### config.mk
export PLATFORM = ihp-sg13g2
export DESIGN_NAME = alu_muldiv_flat
export DESIGN_NICKNAME = d
export VERILOG_FILES = /design/src/rtl/alu_muldiv_if.sv /design/src/rtl/alu_muldiv.sv /design/src/flat_wrapper.sv
export SDC_FILE = /design/constraint.sdc
export NUM_CORES = 1
export LEC_CHECK = 0
export BUFFER_PORTS_ARGS = -buffer_cell sg13g2_buf_2
export CAP_MARGIN = 20
export CORE_ASPECT_RATIO = 0.5
export CORE_UTILIZATION = 62
export DETAILED_ROUTE_END_ITERATION = 10
export HOLD_SLACK_MARGIN = 0.1
export PLACE_DENSITY = 0.9
export SETUP_SLACK_MARGIN = 0.5
export SLEW_MARGIN = 0
export SYNTH_ARGS = -nofsm -noshare
export SYNTH_HDL_FRONTEND = slang
export SYNTH_SLANG_ARGS = --single-unit
### constraint.sdc
create_clock -name clk -period 9.85 [get_ports clk]
set_input_delay 2.4625 -clock clk [delete_from_list [all_inputs] [get_ports clk]]
set_output_delay 2.4625 -clock clk [all_outputs]
set_load 0.01 [all_outputs]
### src/rtl/alu_muldiv_if.sv
// Bus bundle for the multi-cycle multiply/divide unit: launch/operands,
// MTHI/MTLO writes, and the status/result outputs.
interface alu_muldiv_if #(
   parameter int WIDTH = 32
) ();
   logic             start;
   logic [1:0]       op;
   logic [WIDTH-1:0] a;
   logic [WIDTH-1:0] b;
   logic             hi_we;
   logic             lo_we;
   logic [WIDTH-1:0] wdata;
   logic             busy;
   logic             done;
   logic             dz;
   logic [WIDTH-1:0] hi;
   logic [WIDTH-1:0] lo;

   modport master (
      output start, op, a, b, hi_we, lo_we, wdata,
      input  busy, done, dz, hi, lo
   );

   modport slave (
      input  start, op, a, b, hi_we, lo_we, wdata,
      output busy, done, dz, hi, lo
   );
endinterface

### src/rtl/alu_muldiv.sv
// Iterative multiply/divide unit with architectural HI/LO registers.
// Operands are reduced to magnitudes at launch, processed one bit per cycle
// (shift-add multiply or restoring divide), then sign-corrected and written
// back in a single FIX cycle. Latency is WIDTH+1 cycles for every operand.
module alu_muldiv #(
   parameter int WIDTH = 32
) (
   input logic         clk,
   input logic         clrn,
   alu_muldiv_if.slave bus
);
   localparam int CNT_W = $clog2(WIDTH);
   localparam int W2    = 2 * WIDTH;

   typedef enum logic [1:0] {
      S_IDLE = 2'd0,
      S_RUN  = 2'd1,
      S_FIX  = 2'd2
   } state_t;

   // Magnitude of a two's-complement value; MIN maps to 2^(WIDTH-1) unsigned.
   function automatic logic [WIDTH-1:0] f_abs(input logic signed [WIDTH-1:0] v);
      return v[WIDTH-1] ? $unsigned(-v) : $unsigned(v);
   endfunction

   // Conditional two's-complement negation, single width.
   function automatic logic [WIDTH-1:0] f_negw(input logic [WIDTH-1:0] v, input logic en);
      return en ? (~v + WIDTH'(1)) : v;
   endfunction

   // Conditional two's-complement negation, double width (full product).
   function automatic logic [W2-1:0] f_neg2(input logic [W2-1:0] v, input logic en);
      return en ? (~v + W2'(1)) : v;
   endfunction

   state_t            r_state;
   state_t            w_state_nx;
   logic [CNT_W-1:0]  r_cnt;
   logic              r_done;
   logic              r_dz;
   logic [WIDTH-1:0]  r_hi;
   logic [WIDTH-1:0]  r_lo;

   logic              r_is_div;
   logic              r_neg_q;
   logic              r_neg_r;
   logic              r_bz;
   logic [WIDTH-1:0]  r_hw;
   logic [WIDTH-1:0]  r_lw;
   logic [WIDTH-1:0]  r_opb;

   logic              w_launch;
   logic              w_step;
   logic              w_wb;
   logic              w_mthi;
   logic              w_mtlo;
   logic              w_busy;

   logic signed [WIDTH-1:0] w_a_s;
   logic signed [WIDTH-1:0] w_b_s;
   logic              w_signed;
   logic              w_a_neg;
   logic              w_b_neg;
   logic [WIDTH-1:0]  w_a_mag;
   logic [WIDTH-1:0]  w_b_mag;

   logic [WIDTH:0]    w_sum;
   logic [WIDTH:0]    w_trial;
   logic [WIDTH-1:0]  w_hw_nx;
   logic [WIDTH-1:0]  w_lw_nx;

   logic [W2-1:0]     w_prod;
   logic [WIDTH-1:0]  w_quo;
   logic [WIDTH-1:0]  w_rem;
   logic [WIDTH-1:0]  w_hi_res;
   logic [WIDTH-1:0]  w_lo_res;

   // State register; reset abandons any in-flight operation.
   always_ff @(posedge clk or negedge clrn) begin
      if (!clrn) begin
         r_state <= S_IDLE;
      end else begin
         r_state <= w_state_nx;
      end
   end

   // Next state and control strobes; start has priority over MTHI/MTLO in IDLE.
   always_comb begin
      w_state_nx = r_state;
      w_launch   = 1'b0;
      w_step     = 1'b0;
      w_wb       = 1'b0;
      w_mthi     = 1'b0;
      w_mtlo     = 1'b0;
      w_busy     = 1'b1;
      case (r_state)
         S_IDLE: begin
            w_busy = 1'b0;
            if (bus.start) begin
               w_launch   = 1'b1;
               w_state_nx = S_RUN;
            end else begin
               w_mthi = bus.hi_we;
               w_mtlo = bus.lo_we;
            end
         end
         S_RUN: begin
            w_step = 1'b1;
            if (r_cnt == CNT_W'(WIDTH - 1)) begin
               w_state_nx = S_FIX;
            end
         end
         S_FIX: begin
            w_wb       = 1'b1;
            w_state_nx = S_IDLE;
         end
         default: begin
            w_state_nx = S_IDLE;
         end
      endcase
   end

   // Launch-time operand conditioning: magnitudes for signed ops, raw otherwise.
   always_comb begin
      w_a_s    = bus.a;
      w_b_s    = bus.b;
      w_signed = ~bus.op[0];
      w_a_neg  = w_signed & bus.a[WIDTH-1];
      w_b_neg  = w_signed & bus.b[WIDTH-1];
      w_a_mag  = w_signed ? f_abs(w_a_s) : bus.a;
      w_b_mag  = w_signed ? f_abs(w_b_s) : bus.b;
   end

   // One iteration: shift-add for multiply, restoring shift-subtract for divide.
   always_comb begin
      w_sum   = {1'b0, r_hw} + (r_lw[0] ? {1'b0, r_opb} : '0);
      w_trial = {r_hw, r_lw[WIDTH-1]};
      w_hw_nx = r_hw;
      w_lw_nx = r_lw;
      if (r_is_div) begin
         if (w_trial >= {1'b0, r_opb}) begin
            w_hw_nx = WIDTH'(w_trial - {1'b0, r_opb});
            w_lw_nx = {r_lw[WIDTH-2:0], 1'b1};
         end else begin
            w_hw_nx = w_trial[WIDTH-1:0];
            w_lw_nx = {r_lw[WIDTH-2:0], 1'b0};
         end
      end else begin
         w_hw_nx = w_sum[WIDTH:1];
         w_lw_nx = {w_sum[0], r_lw[WIDTH-1:1]};
      end
   end

   // Sign correction and result selection for writeback.
   always_comb begin
      w_prod   = f_neg2({r_hw, r_lw}, r_neg_q);
      w_quo    = f_negw(r_lw, r_neg_q);
      w_rem    = f_negw(r_hw, r_neg_r);
      w_hi_res = w_prod[W2-1:WIDTH];
      w_lo_res = w_prod[WIDTH-1:0];
      if (r_is_div) begin
         w_hi_res = w_rem;
         w_lo_res = r_bz ? '1 : w_quo;
      end
   end

   // Working datapath: loaded at launch, advanced each RUN cycle.
   always_ff @(posedge clk) begin
      if (w_launch) begin
         r_is_div <= bus.op[1];
         r_neg_q  <= w_a_neg ^ w_b_neg;
         r_neg_r  <= w_a_neg;
         r_bz     <= (bus.b == '0);
         r_hw     <= '0;
         r_lw     <= bus.op[1] ? w_a_mag : w_b_mag;
         r_opb    <= bus.op[1] ? w_b_mag : w_a_mag;
      end else if (w_step) begin
         r_hw <= w_hw_nx;
         r_lw <= w_lw_nx;
      end
   end

   // Iteration counter, done pulse, sticky divide-by-zero flag.
   always_ff @(posedge clk or negedge clrn) begin
      if (!clrn) begin
         r_cnt  <= '0;
         r_done <= 1'b0;
         r_dz   <= 1'b0;
      end else begin
         r_done <= w_wb;
         if (w_launch) begin
            r_cnt <= '0;
            r_dz  <= 1'b0;
         end else if (w_step) begin
            r_cnt <= r_cnt + CNT_W'(1);
         end
         if (w_wb && r_is_div && r_bz) begin
            r_dz <= 1'b1;
         end
      end
   end

   // Architectural HI/LO: written only at writeback or by MTHI/MTLO in IDLE.
   always_ff @(posedge clk or negedge clrn) begin
      if (!clrn) begin
         r_hi <= '0;
         r_lo <= '0;
      end else if (w_wb) begin
         r_hi <= w_hi_res;
         r_lo <= w_lo_res;
      end else begin
         if (w_mthi) r_hi <= bus.wdata;
         if (w_mtlo) r_lo <= bus.wdata;
      end
   end

   assign bus.busy = w_busy;
   assign bus.done = r_done;
   assign bus.dz   = r_dz;
   assign bus.hi   = r_hi;
   assign bus.lo   = r_lo;
endmodule

### src/flat_wrapper.sv
// flat-port wrapper written by rule: the top's interface ports become plain ports
module alu_muldiv_flat 
#(
   parameter int WIDTH = 32
)
  (clk, clrn, bus_start, bus_op, bus_a, bus_b, bus_hi_we, bus_lo_we, bus_wdata, bus_busy, bus_done, bus_dz, bus_hi, bus_lo);
  alu_muldiv_if #(.WIDTH(WIDTH)) bus_i ();
  input logic clk;
  input logic clrn;
  input wire logic [$bits(bus_i.start)-1:0] bus_start;
  input wire logic [$bits(bus_i.op)-1:0] bus_op;
  input wire logic [$bits(bus_i.a)-1:0] bus_a;
  input wire logic [$bits(bus_i.b)-1:0] bus_b;
  input wire logic [$bits(bus_i.hi_we)-1:0] bus_hi_we;
  input wire logic [$bits(bus_i.lo_we)-1:0] bus_lo_we;
  input wire logic [$bits(bus_i.wdata)-1:0] bus_wdata;
  output wire logic [$bits(bus_i.busy)-1:0] bus_busy;
  output wire logic [$bits(bus_i.done)-1:0] bus_done;
  output wire logic [$bits(bus_i.dz)-1:0] bus_dz;
  output wire logic [$bits(bus_i.hi)-1:0] bus_hi;
  output wire logic [$bits(bus_i.lo)-1:0] bus_lo;
  assign bus_i.start = bus_start;
  assign bus_i.op = bus_op;
  assign bus_i.a = bus_a;
  assign bus_i.b = bus_b;
  assign bus_i.hi_we = bus_hi_we;
  assign bus_i.lo_we = bus_lo_we;
  assign bus_i.wdata = bus_wdata;
  assign bus_busy = bus_i.busy;
  assign bus_done = bus_i.done;
  assign bus_dz = bus_i.dz;
  assign bus_hi = bus_i.hi;
  assign bus_lo = bus_i.lo;
  alu_muldiv #(.WIDTH(WIDTH)) u_core (.clk(clk), .clrn(clrn), .bus(bus_i));
endmodule
### ihp-sg13g2_excerpts/config.mk
# Excerpt of ihp-sg13g2/config.mk
# The design's config.mk overrides what is set with ?=.
export DONT_USE_CELLS += \
sg13g2_lgcp_1 \
sg13g2_sighold \
sg13g2_slgcp_1 \
sg13g2_dfrbp_2
export MIN_ROUTING_LAYER    ?= Metal2
export MAX_ROUTING_LAYER    ?= Metal5
### ihp-sg13g2_excerpts/tech.lef
# Excerpt of ihp-sg13g2/lef/sg13g2_tech.lef
LAYER Metal1
  TYPE ROUTING ;
  DIRECTION HORIZONTAL ;
  PITCH 0.42 ;
  WIDTH 0.16 ;
END Metal1
LAYER Metal2
  TYPE ROUTING ;
  DIRECTION VERTICAL ;
  PITCH 0.48 ;
  WIDTH 0.20 ;
END Metal2
LAYER Metal3
  TYPE ROUTING ;
  DIRECTION HORIZONTAL ;
  PITCH 0.42 ;
  WIDTH 0.20 ;
END Metal3
LAYER Metal4
  TYPE ROUTING ;
  DIRECTION VERTICAL ;
  PITCH 0.48 ;
  WIDTH 0.20 ;
END Metal4
LAYER Metal5
  TYPE ROUTING ;
  DIRECTION HORIZONTAL ;
  PITCH 0.42 ;
  WIDTH 0.20 ;
END Metal5
# Excerpt of ihp-sg13g2/lef/sg13g2_stdcell.lef
SITE CoreSite
  CLASS CORE ;
  SIZE 0.48 BY 3.78 ;
END CoreSite
### ihp-sg13g2_excerpts/setRC.tcl
# Excerpt of ihp-sg13g2/setRC.tcl
# kohm/um and pF/um, for estimates until the routed wires are extracted.
set_layer_rc -layer Metal2 -resistance 2.53519E-03 -capacitance 1.69121E-04
set_layer_rc -layer Metal3 -resistance 1.54329E-03 -capacitance 1.82832E-04
set_layer_rc -layer Metal4 -resistance 6.31424E-04 -capacitance 1.66454E-04
set_layer_rc -layer Metal5 -resistance 6.84051E-04 -capacitance 8.57431E-05
set_wire_rc -signal -resistance 2.07259E-03 -capacitance 1.73072E-04
set_wire_rc -clock -resistance 2.48603E-03 -capacitance 1.44812E-04
### ihp-sg13g2_excerpts/cells.lib
/* An excerpt, not the whole library; the values are those that the flow read. It holds, for a
   selection of cell families, the type with the most total area after synthesis of the first run.
   Some cells of the worst setup path after layout of the first run are included. Some of that
   path's arcs have their delay table, with only the index points near the path's slews and loads.
   Of an arc's conditions, only those that set its delay on the path are kept. Other cells,
   attributes and tables are omitted. */
/* ihp-sg13g2/lib/sg13g2_stdcell_typ_1p20V_25C.lib */
library (sg13g2_stdcell_typ_1p20V_25C) {
  delay_model : table_lookup;
  capacitive_load_unit (1,pf);
  leakage_power_unit : "1pW";
  time_unit : "1ns";
  voltage_unit : "1V";
  nom_temperature : 25;
  nom_voltage : 1.2;
  operating_conditions (sg13g2_stdcell_typ_1p20V_25C) {
    process : 1;
    temperature : 25;
    voltage : 1.2;
  }
  lu_table_template (TIMING_DELAY_7x7ds1) {
    variable_1 : input_net_transition;
    variable_2 : total_output_net_capacitance;
  }
  cell (sg13g2_buf_2) {
    area : 9.072;
    pin (X) {
      direction : "output";
      function : "A";
      timing () {
        related_pin : "A";
        timing_sense : positive_unate;
        timing_type : combinational;
        cell_fall (TIMING_DELAY_7x7ds1) {
          index_1 ("0.0186, 0.0966, 0.174");
          index_2 ("0.001, 0.0468, 0.078");
          values ( \
            "0.0610477, 0.122568, 0.157706", \
            "0.0973287, 0.160149, 0.195372", \
            "0.121182, 0.185907, 0.221283" \
          );
        }
      }
    }
    pin (A) {
      direction : "input";
      capacitance : 0.00261926;
    }
  }
  cell (sg13g2_dfrbpq_1) {
    area : 48.9888;
    cell_leakage_power : 510.516;
    pin (Q) {
      direction : "output";
      function : "IQ";
    }
    pin (CLK) {
      direction : "input";
      capacitance : 0.00276968;
    }
    pin (D) {
      direction : "input";
      capacitance : 0.00141962;
    }
    pin (RESET_B) {
      direction : "input";
      capacitance : 0.00508666;
    }
    ff (IQ,IQN) {
      clear : "RESET_B'";
      clocked_on : "CLK";
      next_state : "D";
    }
  }
  cell (sg13g2_mux2_1) {
    area : 18.144;
    pin (X) {
      direction : "output";
      function : "(!S*A0)+(S*A1)";
      timing () {
        related_pin : "A1";
        timing_sense : positive_unate;
        timing_type : combinational;
        cell_rise (TIMING_DELAY_7x7ds1) {
          index_1 ("0.0186, 0.0966, 0.174");
          index_2 ("0.001, 0.0234");
          values ( \
            "0.0739772, 0.147182", \
            "0.10688, 0.181721", \
            "0.128941, 0.206308" \
          );
        }
      }
    }
    pin (A0) {
      direction : "input";
      capacitance : 0.00278055;
    }
    pin (A1) {
      direction : "input";
      capacitance : 0.00288461;
    }
    pin (S) {
      direction : "input";
      capacitance : 0.00505031;
    }
  }
  cell (sg13g2_nand2_1) {
    area : 7.2576;
    cell_leakage_power : 81.2456;
    pin (Y) {
      direction : "output";
      function : "!(A*B)";
    }
    pin (A) {
      direction : "input";
      capacitance : 0.00288593;
    }
    pin (B) {
      direction : "input";
      capacitance : 0.00297812;
    }
  }
  cell (sg13g2_nor3_2) {
    area : 16.3296;
    pin (Y) {
      direction : "output";
      function : "!(A+B+C)";
      timing () {
        related_pin : "C";
        timing_sense : negative_unate;
        timing_type : combinational;
        cell_rise (TIMING_DELAY_7x7ds1) {
          index_1 ("0.174, 0.3294, 0.6408");
          index_2 ("0.001, 0.0468");
          values ( \
            "0.0837911, 0.313448", \
            "0.103388, 0.372808", \
            "0.131708, 0.469908" \
          );
        }
      }
    }
    pin (A) {
      direction : "input";
      capacitance : 0.00575969;
    }
    pin (B) {
      direction : "input";
      capacitance : 0.0057518;
    }
    pin (C) {
      direction : "input";
      capacitance : 0.00557185;
    }
  }
  cell (sg13g2_o21ai_1) {
    area : 9.072;
    cell_leakage_power : 126.64;
    pin (Y) {
      direction : "output";
      function : "!((A1+A2)*B1)";
      timing () {
        related_pin : "A2";
        timing_sense : negative_unate;
        timing_type : combinational;
        cell_rise (TIMING_DELAY_7x7ds1) {
          index_1 ("0.0186, 0.0966, 0.174");
          index_2 ("0.001, 0.0234");
          values ( \
            "0.0584838, 0.216364", \
            "0.0878974, 0.251992", \
            "0.108542, 0.286795" \
          );
        }
      }
    }
    pin (A1) {
      direction : "input";
      capacitance : 0.00337155;
    }
    pin (A2) {
      direction : "input";
      capacitance : 0.0033406;
    }
    pin (B1) {
      direction : "input";
      capacitance : 0.00320963;
    }
  }
  cell (sg13g2_xnor2_1) {
    area : 14.5152;
    cell_leakage_power : 194.767;
    pin (Y) {
      direction : "output";
      function : "!(A^B)";
    }
    pin (A) {
      direction : "input";
      capacitance : 0.00562179;
    }
    pin (B) {
      direction : "input";
      capacitance : 0.00508831;
    }
  }
  cell (sg13g2_xor2_1) {
    area : 14.5152;
    pin (X) {
      direction : "output";
      function : "(A^B)";
      timing () {
        related_pin : "B";
        timing_sense : positive_unate;
        timing_type : combinational;
        when : "!A";
        cell_rise (TIMING_DELAY_7x7ds1) {
          index_1 ("0.0186, 0.0966, 0.174");
          index_2 ("0.001, 0.0234, 0.039");
          values ( \
            "0.0748588, 0.203347, 0.292217", \
            "0.106176, 0.236836, 0.326459", \
            "0.127468, 0.258204, 0.347816" \
          );
        }
      }
    }
    pin (A) {
      direction : "input";
      capacitance : 0.00574527;
    }
    pin (B) {
      direction : "input";
      capacitance : 0.00513561;
    }
  }
}
# Use of the excerpt's cells after synthesis of the first run
[synth_cell_usage] cell_type="dfrbpq_1" n=173 total_area_um2=8475.1
[synth_cell_usage] cell_type="o21ai_1" n=284 total_area_um2=2576.4
[synth_cell_usage] cell_type="xnor2_1" n=151 total_area_um2=2191.8
[synth_cell_usage] cell_type="nand2_1" n=289 total_area_um2=2097.4
[synth_cell_usage] cell_type="xor2_1" n=80 total_area_um2=1161.2
[synth_cell_usage] cell_type="mux2_1" n=49 total_area_um2=889.1
[synth_cell_usage] cell_type="buf_2" n=25 total_area_um2=226.8
[synth_cell_usage] cell_type="nor3_2" n=4 total_area_um2=65.3
[synth_cell_usage] cell_type="types not in the excerpt (26)" n=1276 total_area_um2=11070.4
[synth_cell_usage] cell_type="total" n=2331 total_area_um2=28753.5

# Slew, load and delay along the final worst setup path of the first run
# Extracted parasitics: loads include the wires, and delays are computed at the effective capacitance, not at the whole load.
[layout_launch] kind="input to register" port_arrival_ns=2.4625
[layout_arcs] cell_type="buf_2" pins="A->X" edge_in_out="fall->fall" wire_delay_in_ns=0.0000 in_slew_ns=0.0001 load_cap_pF=0.0196 arc_delay_ns=0.0772
[layout_arcs] cell_type="or4_1" pins="B->X" edge_in_out="fall->fall" wire_delay_in_ns=0.0001 in_slew_ns=0.0413 load_cap_pF=0.0173 arc_delay_ns=0.2521
[layout_arcs] cell_type="nor4_2" pins="D->Y" edge_in_out="fall->rise" wire_delay_in_ns=0.0001 in_slew_ns=0.0894 load_cap_pF=0.0154 arc_delay_ns=0.1721
[layout_arcs] cell_type="and4_1" pins="D->X" edge_in_out="rise->rise" wire_delay_in_ns=0.0001 in_slew_ns=0.1868 load_cap_pF=0.0179 arc_delay_ns=0.2542
[layout_arcs] cell_type="nand4_1" pins="C->Y" edge_in_out="rise->fall" wire_delay_in_ns=0.0002 in_slew_ns=0.0963 load_cap_pF=0.0259 arc_delay_ns=0.3065
[layout_arcs] cell_type="nor4_2" pins="C->Y" edge_in_out="fall->rise" wire_delay_in_ns=0.0005 in_slew_ns=0.3057 load_cap_pF=0.0166 arc_delay_ns=0.2556
[layout_arcs] cell_type="nand4_1" pins="D->Y" edge_in_out="rise->fall" wire_delay_in_ns=0.0002 in_slew_ns=0.2174 load_cap_pF=0.0137 arc_delay_ns=0.2418
[layout_arcs] cell_type="nor3_2" pins="C->Y" edge_in_out="fall->rise" wire_delay_in_ns=0.0001 in_slew_ns=0.1917 load_cap_pF=0.0126 arc_delay_ns=0.1452
[layout_arcs] cell_type="nand4_1" pins="D->Y" edge_in_out="rise->fall" wire_delay_in_ns=0.0001 in_slew_ns=0.1319 load_cap_pF=0.0133 arc_delay_ns=0.2178
[layout_arcs] cell_type="nor3_2" pins="C->Y" edge_in_out="fall->rise" wire_delay_in_ns=0.0001 in_slew_ns=0.1774 load_cap_pF=0.0124 arc_delay_ns=0.1413
[layout_arcs] cell_type="nand2b_2" pins="B->Y" edge_in_out="rise->fall" wire_delay_in_ns=0.0001 in_slew_ns=0.1289 load_cap_pF=0.0141 arc_delay_ns=0.0912
[layout_arcs] cell_type="o21ai_1" pins="A2->Y" edge_in_out="fall->rise" wire_delay_in_ns=0.0001 in_slew_ns=0.0694 load_cap_pF=0.0070 arc_delay_ns=0.1207
[layout_arcs] cell_type="xor2_1" pins="B->X" edge_in_out="rise->rise" wire_delay_in_ns=0.0000 in_slew_ns=0.1066 load_cap_pF=0.0125 arc_delay_ns=0.1757
[layout_arcs] cell_type="mux2_1" pins="A1->X" edge_in_out="rise->rise" wire_delay_in_ns=0.0002 in_slew_ns=0.1269 load_cap_pF=0.0081 arc_delay_ns=0.1394
[layout_arcs] cell_type="o21ai_1" pins="A2->Y" edge_in_out="rise->fall" wire_delay_in_ns=0.0001 in_slew_ns=0.0524 load_cap_pF=0.0017 arc_delay_ns=0.0524
[layout_capture] t_arrival_ns=5.1079 required_ns=10.0189 slack_ns=4.9110

==> out/results.tsv, run 1 <==
stage	metric	value	unit
clock_tree	CTS tree	built	
die	FP Rows	39	
worst_hold_path	Hold Path Sink	u_core.r_opb[9]$_DFFE_PP_	
worst_setup_path	CP Capture Type	flip-flop	
timing	Slew headroom	74.51	%
logic_synthesis	Mapped Cells	2331	
worst_setup_path	setup slack, reg-to-reg	5.79	ns
worst_setup_path	critical path launch point type	input pin	
timing	RSZ-0062 raised after global routing	false	
routing	Avg WL per Cell	31.31	um
clock_tree	post-CTS setup buffers	0	
clock_tree	CTS H-tree depth	5	
logic_synthesis	distinct cell type count after synthesis	34	
timing	Setup TNS	0	ns
status	violations in the final reports	fanout limit	
worst_setup_path	RR Endpoint	u_core.r_hw[3]$_SDFFE_PP0P_	
worst_setup_path	CP startpoint	bus_a[0]	
placement	port buffer count	169	
worst_hold_path	Hold Crit Start	u_core.r_opb[9]$_DFFE_PP_	
die	# IOs	170	
timing	Final Hold Fails	0	
layout	number of diodes	0	
clock_tree	clk root buf	buf_16	
global_route	largest net degree at the start of global routing	17	
die	tap cells	0	
die	Initial Util	64.20	%
power	VDD IR max	3.482	mV
placement	DP HPWL	60520	um
logic_synthesis	Post-synth top cells	nand2_1, o21ai_1, buf_1	
routing	DR iter-0 viols	2120	
routing	Vias	18110	
clock_tree	clock-pin slew on the worst setup and hold paths	0.02	ns
worst_setup_path	reg2reg start	u_core.r_opb[9]$_DFFE_PP_	
timing	setup skew after layout	0.005826	ns
clock_tree	CTS resizes	0	
die	die height	187.3	um
timing	post-layout min period	4.939	ns
logic_synthesis	Seq cells post-synth	173	
placement	RD Place Congestion	0.5534	
global_route	vias in the first global route	16750	
power	total power draw	5.257	mW
clock_tree	Clock Latency Late Sink	0.30	ns
placement	post-placement setup slack	4.688	ns
timing	Slew Limit Fails	0	
die	core area	44790	um^2
clock_tree	clock tree buffer depth	3	
timing	final worst slack	4.911	ns
routing	ANT nets after route	0	
logic_synthesis	share of the synthesized area in the top cell type	29.47	%
global_route	grt total ovfl	0	
routing	first drt pass iteration count	5	
die	Die ar.	63600	um^2
power	Leakage	1002	nW
logic_synthesis	count leader, synth	nand2_1	
worst_hold_path	HP Class	flip-flop to flip-flop	
worst_hold_path	Hold Path Depth	2	
logic_synthesis	Ys Warns	1	
logic_synthesis	sequential fraction of the synthesis area	29.47	%
logic_synthesis	Synth Flop Type	dfrbpq_1	
global_route	first-pass GRT wire length	120300	um
timing	max-fanout violation count	1	
clock_tree	clock sink total	173	
worst_setup_path	CP Max Fanout	5	
layout	Area Growth Syn to Fin	13.57	%
worst_setup_path	Worst EP arrival	5.11	ns
worst_setup_path	Reg2Reg Depth	17	
clock_tree	CTS Buf Count	49	
run	max-cap viol count	0	
timing	endpoints failing setup	0	
logic_synthesis	Area contributors post-synth	dfrbpq_1, o21ai_1, xnor2_1	
worst_setup_path	Critical Path RT	10.02	ns
timing	fin crit share	50.14	%
routing	Via-to-Cell Ratio	7.002	
logic_synthesis	Synth Area per Inst	12.34	um^2
timing	Worst Tran Pin Value	0.6391	ns
global_route	initial antenna violation count	0	
die	Die W	339.6	um
routing	DRC	0	
worst_setup_path	WS Path Type	input pin to flip-flop	
timing	Max Fclk	202.5	MHz
logic_synthesis	Synth Cell Area	28760	um^2
status	status	complete, but fails checks	
global_route	GRT Total Usage	16.14	%
clock_tree	hold_buf cts	0	
layout	share of cells above drive strength 1	9.007	%
logic_synthesis	cell taking the most area after synthesis	dfrbpq_1	
layout	Nets	2679	
power	Pwr Density	161.0	nW/um^2
layout	Layout fillers	1934	
routing	Detailed Route WL	81010	um
-- per-layer routing --
layer / share of wire, % / track usage, % / wire, um / vias up
Metal1: - / - / - / 8270
Metal2: 43 / 37.98 / 34780 / 8230
Metal3: 43 / 25.31 / 34780 / 1540
Metal4: 13 / 2.357 / 10270 / 74
Metal5: 1.4 / 0.3787 / 1174 / -
-- layout make-up --
| class | count | area, um^2 | share of cell area (%) |
|---|---|---|---|
| timing repair buffer | 380 | 3065 | 9.383 |
| clock inverter | 13 | 70.76 | 0.2167 |
| clock buffer | 49 | 2223 | 6.806 |
| multi-input combinational | 1759 | 17490 | 53.54 |
| tie | 100 | 725.8 | 2.222 |
| inverter | 113 | 615.1 | 1.883 |
| sequential | 173 | 8475 | 25.95 |
-- worst max-delay path by stage --
stage | endpoint | cells after the start | slack, ns
global route | u_core.r_lw[30]$_DFFE_PP_ | 15 | 4.74
global placement | u_core.r_lw[30]$_DFFE_PP_ | 15 | 4.79
finish | u_core.r_lw[30]$_DFFE_PP_ | 15 | 4.91
floorplan | u_core.r_lw[30]$_DFFE_PP_ | 18 | 5.03
detailed placement | u_core.r_lw[30]$_DFFE_PP_ | 15 | 4.69
CTS | u_core.r_lw[30]$_DFFE_PP_ | 15 | 4.98
-- stage by stage --
step                instance area, um^2  util (%)  std cells  hold WS (ns)
finish                            32660     72.91       2587        0.2904
global placement                  30370     67.79       2525        0.2732
detailed placement                30370     67.79       2525        0.2827
floorplan                         29470         -       2430        0.2729
CTS                               32660     72.91       2587        0.2893
global route                      32660     72.91       2587        0.3065
-- layout by cell type, fill, tap and decap left out, drive strengths merged --
master  synthesis  layout
buf           285     429
nand2         290     290
o21ai         284     284
nor2          229     229
a21oi         226     226
dfrbpq        173     173
xnor2         151     151
inv           113     126
tiehi           1     100
xor2           80      80
a22oi          77      77
nor3           56      56
mux2           49      49
nand2b         49      49
nor2b          38      38
nand3          37      37
and2           34      34
nor4           30      30
a21o           29      29
or2            24      24
a221oi         23      23
or4            10      10
and3           10      10
nand4          10      10
or3             8       8
and4            8       8
nand3b          7       7
-- state kept, by name (all words and copies together), names as in the netlist --
| signal | cells |
|---|---|
| u_core.r_lw | 32 |
| u_core.r_bz | 1 |
| u_core.r_state | 2 |
| u_core.r_is_div | 1 |
| u_core.r_cnt | 5 |
| u_core.r_neg_q | 1 |
| u_core.bus.hi | 32 |
| u_core.r_neg_r | 1 |
| u_core.bus.done | 1 |
| u_core.r_hw | 32 |
| u_core.r_opb | 32 |
| u_core.bus.dz | 1 |
| u_core.bus.lo | 32 |
-- worst max-delay path: stages --
cell	delay, ns
buf_2	0.08
or4_1	0.25
nor4_2	0.17
and4_1	0.25
nand4_1	0.31
nor4_2	0.26
nand4_1	0.24
nor3_2	0.15
nand4_1	0.22
nor3_2	0.14
nand2b_2	0.09
o21ai_1	0.12
xor2_1	0.18
mux2_1	0.14
o21ai_1	0.05
-- kinds of logic (layout without fill, tap and decap cells) --
family	count (synthesis)	after routing	synth area share [%]
and+or+nand+nor	840	840	24.61
other	1	100	0.02524
xor gates and xnor gates	231	231	11.66
buffers and inverters	398	555	9.699
muxes	49	49	3.092
AOI/OAI and AO/OA	639	639	21.44
DFF	173	173	29.47
-- power by group --
| part | internal [mW] | switching (mW) |
|---|---|---|
| Combinational | 0.977 | 1.57 |
| Sequential | 1.42 | 0.266 |
| Clock | 0.725 | 0.301 |
Power figures use the tool's default switching activity.
==> run 2, diff against run 1 <==
- CORE_UTILIZATION: 62 -> 56
- PLACE_DENSITY: 0.9 -> 0.86
- clock period: 9.85 -> 4.2 ns (I/O delays scaled with it)
==> run 2 against run 1 <==
Net effect:
- the flow still finishes with violations (fanout limit)
- die area grew 9.1%
- final cell count is 0.46% higher
- first-iteration DRC count down 26%
- largest cell class unchanged
- core utilization decreased by 8.4 points
- final area up 0.33%
- critical path depth unchanged
- combinational power is 130% higher
- global-route usage down 1.9 points
- largest power group unchanged
==> out/results.tsv, run 2 (synthesis gave the netlist of run 1 again) <==
stage	metric	value	unit
status	status	complete, but fails checks	
status	violations in the final reports	fanout limit	
worst_setup_path	Reg2Reg Depth	17	
die	core area	50830	um^2
timing	endpoints failing setup	0	
die	tap cells	0	
worst_setup_path	setup slack, reg-to-reg	0.83	ns
timing	setup skew after layout	0.01615	ns
die	FP Rows	42	
worst_setup_path	CP Max Fanout	6	
timing	Max Fclk	285.0	MHz
clock_tree	Clock Latency Late Sink	0.30	ns
clock_tree	CTS H-tree depth	5	
power	Leakage	1351	nW
global_route	first-pass GRT wire length	116300	um
worst_setup_path	CP startpoint	bus_b[0]	
clock_tree	clock sink total	173	
layout	number of diodes	0	
placement	Placed Area	30430	um^2
global_route	Metal4 Use GR	1.531	%
worst_hold_path	HP Class	flip-flop to flip-flop	
routing	Via-to-Cell Ratio	6.787	
global_route	vias in the first global route	16270	
power	total power draw	12.20	mW
routing	ANT nets after route	0	
timing	fin crit share	83.54	%
worst_setup_path	WS Path Type	input pin to flip-flop	
routing	DRC	0	
placement	port buffer count	169	
power	VDD IR max	13.18	mV
clock_tree	clock-pin slew on the worst setup and hold paths	0.02	ns
timing	Slew Limit Fails	0	
worst_setup_path	critical path launch point type	input pin	
global_route	GRT Metal3 Usage	23.11	%
run	max-cap viol count	0	
worst_setup_path	RR Endpoint	u_core.r_hw[23]$_SDFFE_PP0P_	
worst_setup_path	Worst EP arrival	3.67	ns
timing	Final Hold Fails	0	
die	Die ar.	69400	um^2
worst_hold_path	Hold Path Depth	2	
layout	design area	32770	um^2
worst_hold_path	Hold Crit Start	u_core.bus.lo[19]$_DFFE_PN0P_	
routing	Vias	17640	
timing	Setup TNS	0	ns
timing	max-fanout violation count	1	
worst_hold_path	Hold Path Sink	u_core.bus.lo[19]$_DFFE_PN0P_	
layout	share of cells above drive strength 1	9.157	%
global_route	grt Metal2 use	33.40	%
timing	Slew headroom	75.69	%
clock_tree	CTS tree	built	
worst_setup_path	Critical Path RT	4.36	ns
die	die height	195.2	um
timing	RSZ-0062 raised after global routing	false	
global_route	initial antenna violation count	0	
die	# IOs	170	
power	Pwr Density	372.3	nW/um^2
timing	Worst Tran Pin Value	0.6097	ns
worst_setup_path	reg2reg start	u_core.r_hw[18]$_SDFFE_PP0P_	
layout	Area Growth Syn to Fin	13.94	%
routing	DR iter-0 viols	1559	
global_route	GRT Total Usage	14.23	%
global_route	GR peak layer	Metal2	
die	Die W	355.5	um
routing	first drt pass iteration count	5	
global_route	grt total ovfl	0	
clock_tree	hold_buf cts	0	
placement	RD Place Congestion	0.5525	
worst_setup_path	CP Capture Type	flip-flop	
layout	Nets	2691	
layout	commonest non-fill, non-tap cell in the layout	nand2_1	
routing	Avg WL per Cell	29.90	um
clock_tree	clk root buf	buf_16	
die	Initial Util	56.58	%
placement	DP HPWL	59910	um
clock_tree	clock tree buffer depth	3	
clock_tree	CTS Buf Count	49	
layout	most frequent cells in the layout	nand2_1, o21ai_1, nor2_1	
routing	Detailed Route WL	77710	um
global_route	largest net degree at the start of global routing	17	
timing	post-layout min period	3.509	ns
==> run 2: how the worst max path moves through the flow <==
stage,end,slack (ns),cells after the start
detailed placement,u_core.r_opb[30]$_DFFE_PP_,0.44,15
floorplan,u_core.r_lw[30]$_DFFE_PP_,0.79,18
finish,u_core.r_lw[30]$_DFFE_PP_,0.69,15
global placement,u_core.r_opb[30]$_DFFE_PP_,0.53,15
CTS,u_core.r_lw[30]$_DFFE_PP_,0.71,15
global route,u_core.r_lw[30]$_DFFE_PP_,0.53,16
==> run 2: area by class of cell <==
type,instances,area [um^2]
clock inverter,13,70.76
inverter,113,615.1
clock buffer,49,2223
sequential,173,8475
tie,100,725.8
fill,2526,18060
multi-input combinational,1759,17490
timing repair buffer,392,3164
==> run 2: metrics by stage <==
stage / hold WS, ns / utilization [%] / cells / worst slack (ns)
6_report: 0.2976 / 64.46 / 2599 / 0.6915
5_1_grt: 0.3073 / 64.46 / 2599 / 0.5332
4_1_cts: 0.2953 / 64.37 / 2594 / 0.7125
3_5_place_dp: 0.2880 / 59.86 / 2532 / 0.4436
3_3_place_gp: 0.2845 / 59.86 / 2532 / 0.5341
2_1_floorplan: 0.2729 / - / 2430 / 0.7926
==> run 2: where the power goes <==
| part | total, mW | internal (mW) | switching (mW) |
|---|---|---|---|
| clock | 2.40 | 1.70 | 0.698 |
| combinational | 5.85 | 2.30 | 3.54 |
| sequential | 3.95 | 3.33 | 0.628 |
| total | 12.2 | 7.33 | 4.87 |
==> run 2: critical path, cell delays in order <==
cell      delay (ns)
buf_2           0.08
or4_1           0.25
nor4_1          0.26
nand3b_1        0.24
nor4_2          0.21
nand4_1         0.30
nor4_2          0.17
nor2b_1         0.17
nand2b_1        0.21
nor4_2          0.18
nand2b_1        0.13
nand2_1         0.07
xor2_1          0.16
mux2_1          0.14
o21ai_1         0.06
==> run 2: layer usage <==
metal | part of all wire (%) | routed length (um)
Metal2 | 45 | 34700
Metal3 | 45 | 34940
Metal4 | 10 | 7800
Metal5 | 0.34 | 264
==> run 2: repair_timing <==
item,CTS,global route
gates resized for setup,0,1
setup buffers,0,5
setup endpoints to repair,0,14
==> run 3, diff against run 2 <==
- CORE_UTILIZATION: 56 -> 62
- PLACE_DENSITY: 0.86 -> 0.9
- clock period: 4.2 -> 3.7 ns (I/O delays scaled with it)
==> run 3 against run 2 <==
Net effect:
- the run still ends with fanout limit unresolved
- via count up 3.6%
- final cell count is 1.6% higher
- largest power group unchanged
- die area fell by 8.4%
- clock skew is 0.0022 ns higher
- sequential share of layout area decreased by 0.30 points
- routed wire length up 4.3%
- sequential cell count stayed put
- global-route usage up 1.7 points
- non-clock buffer count increased by 42
- core utilization is 9.5 points higher
- worst hold slack worse by 0.015 ns
- critical endpoint is now u_core.bus.hi[31]$_DFFE_PN0P_
- power rose by 16%
==> out/results.tsv, run 3 (synthesis gave the netlist of run 1 again) <==
stage	metric	value	unit
timing	Slew Limit Fails	0	
routing	first drt pass iteration count	5	
timing	post-layout min period	3.315	ns
global_route	vias in the first global route	16500	
clock_tree	clock-pin slew on the worst setup and hold paths	0.02	ns
run	max-cap viol count	0	
routing	ANT nets after route	0	
worst_setup_path	reg2reg start	u_core.r_lw[0]$_DFFE_PP_	
power	VDD IR max	13.76	mV
clock_tree	CTS Buf Count	49	
global_route	first-pass GRT wire length	119000	um
layout	number of diodes	0	
die	core area	44790	um^2
routing	Avg WL per Cell	30.68	um
timing	Setup TNS	0	ns
layout	Nets	2733	
clock_tree	hold_buf cts	0	
worst_setup_path	Critical Path RT	3.86	ns
layout	Area Growth Syn to Fin	15.28	%
timing	fin crit share	89.58	%
worst_setup_path	RR Endpoint	u_core.bus.hi[31]$_DFFE_PN0P_	
placement	DP HPWL	59730	um
die	Initial Util	64.20	%
power	Leakage	980.2	nW
layout	Non-Filler Instances	2641	
power	Pwr Density	426.5	nW/um^2
global_route	initial antenna violation count	0	
clock_tree	clk root buf	buf_16	
die	die height	187.3	um
worst_setup_path	Reg2Reg Depth	18	
timing	Max Fclk	301.7	MHz
layout	share of cells above drive strength 1	9.731	%
worst_setup_path	CP Capture Type	flip-flop	
placement	port buffer count	169	
die	Die W	339.6	um
die	tap cells	0	
timing	endpoints failing setup	0	
layout	commonest non-fill, non-tap cell in the layout	nand2_1	
worst_setup_path	CP Max Fanout	7	
timing	Worst Tran Pin Value	0.7033	ns
clock_tree	clock tree buffer depth	3	
routing	DRC	0	
global_route	grt total ovfl	0	
routing	WL Metal2	34980	um
worst_setup_path	setup slack, reg-to-reg	0.39	ns
placement	RD Place Congestion	0.5631	
worst_hold_path	Hold Path Depth	2	
timing	setup skew after layout	0.01836	ns
placement	Inst Count DP	2539	
timing	RSZ-0062 raised after global routing	false	
layout	most frequent cells in the layout	nand2_1, o21ai_1, buf_1	
routing	WL Metal3	34750	um
die	# IOs	170	
routing	Detailed Route WL	81020	um
routing	DR iter-0 viols	2234	
layout	Layout fillers	1910	
worst_setup_path	Worst EP arrival	3.48	ns
die	FP Rows	39	
clock_tree	clock sink total	173	
timing	Slew headroom	71.95	%
worst_hold_path	HP Class	flip-flop to flip-flop	
routing	Vias	18280	
routing	Metal4 Routed Length	10360	um
routing	Via-to-Cell Ratio	6.921	
global_route	GRT Total Usage	15.88	%
status	status	complete, but fails checks	
clock_tree	CTS H-tree depth	5	
clock_tree	CTS tree	built	
status	violations in the final reports	fanout limit	
timing	max-fanout violation count	1	
die	Die ar.	63600	um^2
worst_hold_path	Hold Path Sink	u_core.r_opb[2]$_DFFE_PP_	
timing	Final Hold Fails	0	
global_route	largest net degree at the start of global routing	17	
worst_setup_path	critical path launch point type	flip-flop	
worst_hold_path	Hold Crit Start	u_core.r_opb[2]$_DFFE_PP_	
worst_setup_path	WS Path Type	flip-flop to flip-flop	
clock_tree	Clock Latency Late Sink	0.30	ns
==> run 3: final cells by class <==
cell class                 count  area (um^2)  area share [%]
multi-input combinational   1759        17550           52.94
timing repair buffer         434         3491           10.53
sequential                   173         8475           25.57
inverter                     113        615.1           1.856
clock inverter                13        70.76          0.2135
tie                          100        725.8           2.189
clock buffer                  49         2223           6.705
==> run 3: worst max-delay path by stage <==
stage / startpoint / end / cells past startpoint
final: u_core.r_lw[0]$_DFFE_PP_ / u_core.bus.hi[31]$_DFFE_PN0P_ / 18
after global routing: u_core.r_lw[0]$_DFFE_PP_ / u_core.bus.hi[31]$_DFFE_PN0P_ / 18
after CTS: u_core.r_lw[0]$_DFFE_PP_ / u_core.r_hw[31]$_SDFFE_PP0P_ / 18
after detailed placement: bus_a[0] / u_core.r_lw[30]$_DFFE_PP_ / 15
after global placement: bus_a[0] / u_core.r_lw[30]$_DFFE_PP_ / 15
after floorplan: bus_a[0] / u_core.r_lw[30]$_DFFE_PP_ / 18
==> run 3: stage by stage <==
stage               cell area, um^2  total power [mW]  hold WS, ns  util (%)  setup WS, ns
floorplan                     29470             9.046       0.2729         -        0.4576
global placement              30480             10.61       0.2721     68.04        0.2112
detailed placement            30480             10.80       0.2790     68.04        0.1187
CTS                           32840             13.77       0.2870     73.32        0.5317
global route                  33150             14.79       0.3049     74.01        0.2807
finish                        33150             14.14       0.2829     74.01        0.3855
==> run 3: what timing repair did <==
action | CTS | global route
setup buffers | 7 | 33
gates resized for setup | 2 | 14
pin swaps | 5 | 19
endpoints found under the setup margin | 23 | 52
==> run 3: layer usage <==
layer | track usage [%] | vias up | share of wire (%)
Metal1 | - | 8380 | -
Metal2 | 38.39 | 8352 | 43
Metal3 | 24.69 | 1477 | 43
Metal4 | 1.571 | 70 | 13
Metal5 | 0.3680 | - | 1.1
==> run 3: critical path, cell delays in order (launching register included) <==
cell and delay, ns:
dfrbpq_1 0.24, buf_1 0.17, nor4_2 0.14, nand4_1 0.14, buf_2 0.15, nor3_2 0.20
nand3_1 0.27, nor4_2 0.24, nand4_1 0.14, buf_2 0.12, or3_1 0.20, o21ai_1 0.13
buf_2 0.14, nand2_2 0.14, or3_1 0.23, nor3_1 0.17, a21oi_1 0.13, xnor2_1 0.14
a21oi_1 0.10
==> run 3: report_power, final <==
group          internal [mW]  total [mW]  switching (mW)
combinational           2.68        6.90            4.22
sequential              3.78        4.50           0.723
clock                   1.93        2.74           0.810
